File: src/rtl/duty_cycle_pkg.sv
// Shared widths and types for the duty-cycle measurement block.
package duty_cycle_pkg;
    localparam int VALUE_W            = 17;
    localparam int DEFAULT_WINDOW_LEN = 65536;

    typedef logic [VALUE_W-1:0] duty_value_t;
endpackage

File: src/rtl/duty_cycle_circuit_sync_ff.sv
// N-stage single-bit synchroniser; the last stage is the only safe output.
module sync_ff #(
    parameter int STAGES = 2
) (
    input  logic clk,
    input  logic reset,
    input  logic d,
    output logic q
);
    logic [STAGES-1:0] chain;

    always_ff @(posedge clk) begin
        if (reset) chain <= '0;
        else       chain <= {chain[STAGES-2:0], d};
    end

    assign q = chain[STAGES-1];
endmodule

File: src/rtl/duty_cycle_circuit.sv
// Counts synchronised high cycles of ring_in over fixed windows of WINDOW_LEN clk cycles.
module duty_cycle_circuit
    import duty_cycle_pkg::*;
#(
    parameter int WINDOW_LEN  = DEFAULT_WINDOW_LEN,
    parameter int SYNC_STAGES = 2
) (
    input  logic               clk,
    input  logic               reset,
    input  logic               ring_in,
    input  logic               enable,
    output logic [VALUE_W-1:0] value
);
    localparam duty_value_t LAST = duty_value_t'(WINDOW_LEN - 1);

    logic        s;
    duty_value_t win_cnt;
    duty_value_t hi_cnt;
    duty_value_t hi_next;

    sync_ff #(.STAGES(SYNC_STAGES)) u_sync (
        .clk   (clk),
        .reset (reset),
        .d     (ring_in),
        .q     (s)
    );

    // Count includes the current cycle's sample, so the final cycle is not lost.
    assign hi_next = hi_cnt + duty_value_t'(s);

    always_ff @(posedge clk) begin
        if (reset) begin
            win_cnt <= '0;
            hi_cnt  <= '0;
            value   <= '0;
        end else if (!enable) begin
            win_cnt <= '0;
            hi_cnt  <= '0;
        end else if (win_cnt == LAST) begin
            value   <= hi_next;
            win_cnt <= '0;
            hi_cnt  <= '0;
        end else begin
            win_cnt <= win_cnt + 1'b1;
            hi_cnt  <= hi_next;
        end
    end
endmodule

File: config.mk
export PLATFORM = ihp-sg13g2
export DESIGN_NAME = duty_cycle_circuit
export DESIGN_NICKNAME = d
export VERILOG_FILES = /design/src/rtl/duty_cycle_pkg.sv /design/src/rtl/duty_cycle_circuit_sync_ff.sv /design/src/rtl/duty_cycle_circuit.sv
export SDC_FILE = /design/constraint.sdc
export NUM_CORES = 1
export LEC_CHECK = 0
export ABC_CLOCK_PERIOD_IN_PS = 1160
export BUFFER_PORTS_ARGS = -buffer_cell sg13g2_buf_2
export CAP_MARGIN = 40
export CORE_ASPECT_RATIO = 1.5
export CORE_MARGIN = 35
export CORE_UTILIZATION = 45
export CTS_BUF_LIST = sg13g2_buf_16
export DETAILED_ROUTE_END_ITERATION = 7
export PLACE_DENSITY = 0.7
export SYNTH_ARGS = -nofsm -noshare
export SYNTH_HDL_FRONTEND = slang
export SYNTH_SLANG_ARGS = --single-unit
File: constraint.sdc
create_clock -name clk -period 1.16 [get_ports clk]
set_input_delay 0.058 -clock clk [delete_from_list [all_inputs] [get_ports clk]]
set_output_delay 0.058 -clock clk [all_outputs]
set_load 0.005 [all_outputs]
==> impl_metrics.toml <==
[outcome]
status = "finished with violations"
violations = "negative setup slack"

[logic_synthesis]
postSynthCellCount = 226
ys_warn_count = 1
synth_area_leader_cell = "dfrbpq_1"
synthDistinctLibCells = 27
syn_area_per_cell_um2 = 19.6
yosys-top-cells-area = "dfrbpq_1, nor2_1, xor2_1, xnor2_1, mux2_2"
synth_area_mm2 = 0.00443
yosysSeqAreaShare_pct = 58.6
synth-main-ff-cell = "dfrbpq_1"
ys_seq_elements = 53
yosys.area.top_type_share_pct = 58.6

[placed_design]
dp_hpwl_um = 5340
place_congestion = 0.479
postPlaceCellArea_mm2 = 0.00514
portBuffers = 20
preCtsSetupSlack_ns = -0.0892

[clock_tree]
cts_made_buffers = 9
clk_path_buf_depth = 2
cts_tree = "done"
clkTransAtPathRegs_ns = 0.02
htree_levels = 3
hold_buffers = 0
clock_latency_ns = 0.17
cts_sinks = 53
clockRootBuffer = "buf_16"

[timing]
hold_slack_ns = 0.0460
period_share_pct = 102
slew_headroom_pct = 92.0
finalHoldViolCount = 0
drv_fanout = 0
finalCriticalPeriod_ns = 1.18
fmax_mhz = 847
setup_viol = 3
worst_pin_slew_ns = 0.201
clock_skew_ns = 0.00340
drv_slew = 0
setup_slack_ns = -0.0213
rsz0062_at_grt = "yes"

[floorplan]
dieArea_mm2 = 0.0289
nWellTaps = 0
die_h_um = 192
design.portCount = 21
coreArea_mm2 = 0.00945
fp-row-count = 31
initial_core_util_pct = 46.9
die_w_um = 151

[cells_and_area]
final_cell_mix = "tiehi, dfrbpq_1, nor2_1, buf_1, buf_2"
layout-drive-gt1-share_pct = 17.9
fin_util_pct = 60.8
syn2layout_area_growth_pct = 29.6
fillers = 509
nNetsFinal = 351
mostFrequentLayoutCell = "tiehi"
final_cell_area_mm2 = 0.00575
diodes = 0

[routing]
wl_per_cell_um = 20.3
ant_nets = 0
first_pass_iters = 4
route.vias.total = 1723
drt-total-wl_um = 7150
drc = 0
via_per_inst = 4.89
drt-initial-drc-count = 78

[critical_path]
cp.arrival_ns = 1.23
start_kind = "flip-flop"
reg2reg_from = "win_cnt[1]"
endpoint_kind = "flip-flop"
cp_slowest_cell = "and4_2"
reg2reg_to = "value[0]"
worstPathMaxFanout = 3
worstPathRequired_ns = 1.20
rr_worst_depth = 8
cp-startpoint = "win_cnt[1]"
crit_chain = "nand4_1 > buf_2 > nor2_2 > and4_2 > buf_2 > buf_8 > mux2_2 > nor2_2"
critPathKind = "reg -> reg"
rrSetupSlack_ns = -0.02
cp_slowest_stage_delay_ns = 0.20

[power_and_ir_drop]
ir_worst_vdd_v = 0.00475
p_sw_share_pct = 13.7
p_int_uw = 3650
combPwrFrac_pct = 1.5
power.share.clock_pct = 39.7
total_power_uw = 4230
power_frac_seq_pct = 58.8
p_switching_uw = 580
p_leak_uw = 0.259
p_per_area_mw_per_mm2 = 736

[global_route]
antenna_found_initial = 0
grt_usage_pct = 3.68
grt_overflow = 0
grt_pass1_vias = 1779
grt_pass1_wl_um = 11500
grt_max_degree = 9

[min_path]
hold_end = "u_sync.chain[0]"
min_path_type = "in -> reg"
hp-start = "ring_in"
hold_depth = 2

[run]
timing.max_cap.violations = 0
## cell type report
class | count | area [um^2] | area share [%]
inverter | 14 | 78.0 | 1.36
clock buffer | 9 | 408 | 7.10
clock inverter | 7 | 38.1 | 0.663
multi-input combinational | 150 | 1610 | 28.0
sequential | 53 | 2610 | 45.3
timing repair buffer | 66 | 621 | 10.8
tie | 53 | 385 | 6.69
## cell families after synthesis
logic type | after synthesis | share of synthesized area, %
XOR/XNOR | 32 | 10.5
buffers and inverters | 22 | 5.49
flip-flops | 53 | 58.6
multiplexers | 8 | 3.52
other | 1 | 0.164
AND/OR/NAND/NOR | 91 | 17.8
AO/OA/AOI/OAI | 19 | 3.97
## worst max-delay path, delay by kind of cell, from the launching register on
family	cells	cell delay (ns)
simple gates	4	0.43
buf+inv	3	0.28
flops	1	0.19
mux	1	0.17
## cells in the mapped netlist (2+ instances only)
cell type and number:
and4_1 3, nor4_2 2, o21ai_1 9, inv_1 13
nand2_1 11, xor2_1 17, nor3_1 5, nor2b_1 2
a21oi_1 9, mux2_1 2, and2_1 2, nand3_1 9
xnor2_1 15, dfrbpq_1 53, mux2_2 6, nand4_1 9
buf_8 4, buf_2 2, nor2_1 45
## metal layers
metal | GRT usage (%) | up-vias | routed length [um]
Metal5 | 0 | - | 0
Metal4 | 0 | 0 | 121
Metal3 | 4.92 | 17 | 2470
Metal2 | 10.3 | 726 | 4560
Metal1 | - | 980 | -
## what timing repair did
action | 4_1_cts | 5_1_grt
setup endpoints to repair | 21 | 45
pin swaps | 2 | 10
resized for setup | 4 | 11
setup buffers | 3 | 8
## how the worst max path moves through the flow
stage           endpoint  slack, ns
6_report        value[0]      -0.02
5_1_grt         value[2]      -0.08
4_1_cts        value[15]      -0.06
3_5_place_dp   value[15]      -0.09
3_3_place_gp    value[2]      -0.07
2_1_floorplan   value[7]     -0.001
## sequential cells by signal, summed over array words and instances (netlist names)
register,flops
hi_cnt,17
win_cnt,17
value,17
u_sync.chain,2
## power by group through the flow
stage          combinational [uW]  sequential [uW]  clock [uW]
2_1_floorplan                42.7             2510           0
3_3_place_gp                 56.0             2510           0
3_5_place_dp                 56.1             2510           0
4_1_cts                      56.9             2490        1710
5_1_grt                      74.1             2490        1790
6_report                     64.2             2490        1680
## per-stage QoR
step / TNS [ns] / std cells
after floorplan: -0.00290 / 278
after global placement: -0.909 / 326
after detailed placement: -1.21 / 326
after CTS: -0.623 / 345
after global routing: -0.957 / 352
final: -0.0572 / 352
(Power assumes the default switching activity.)
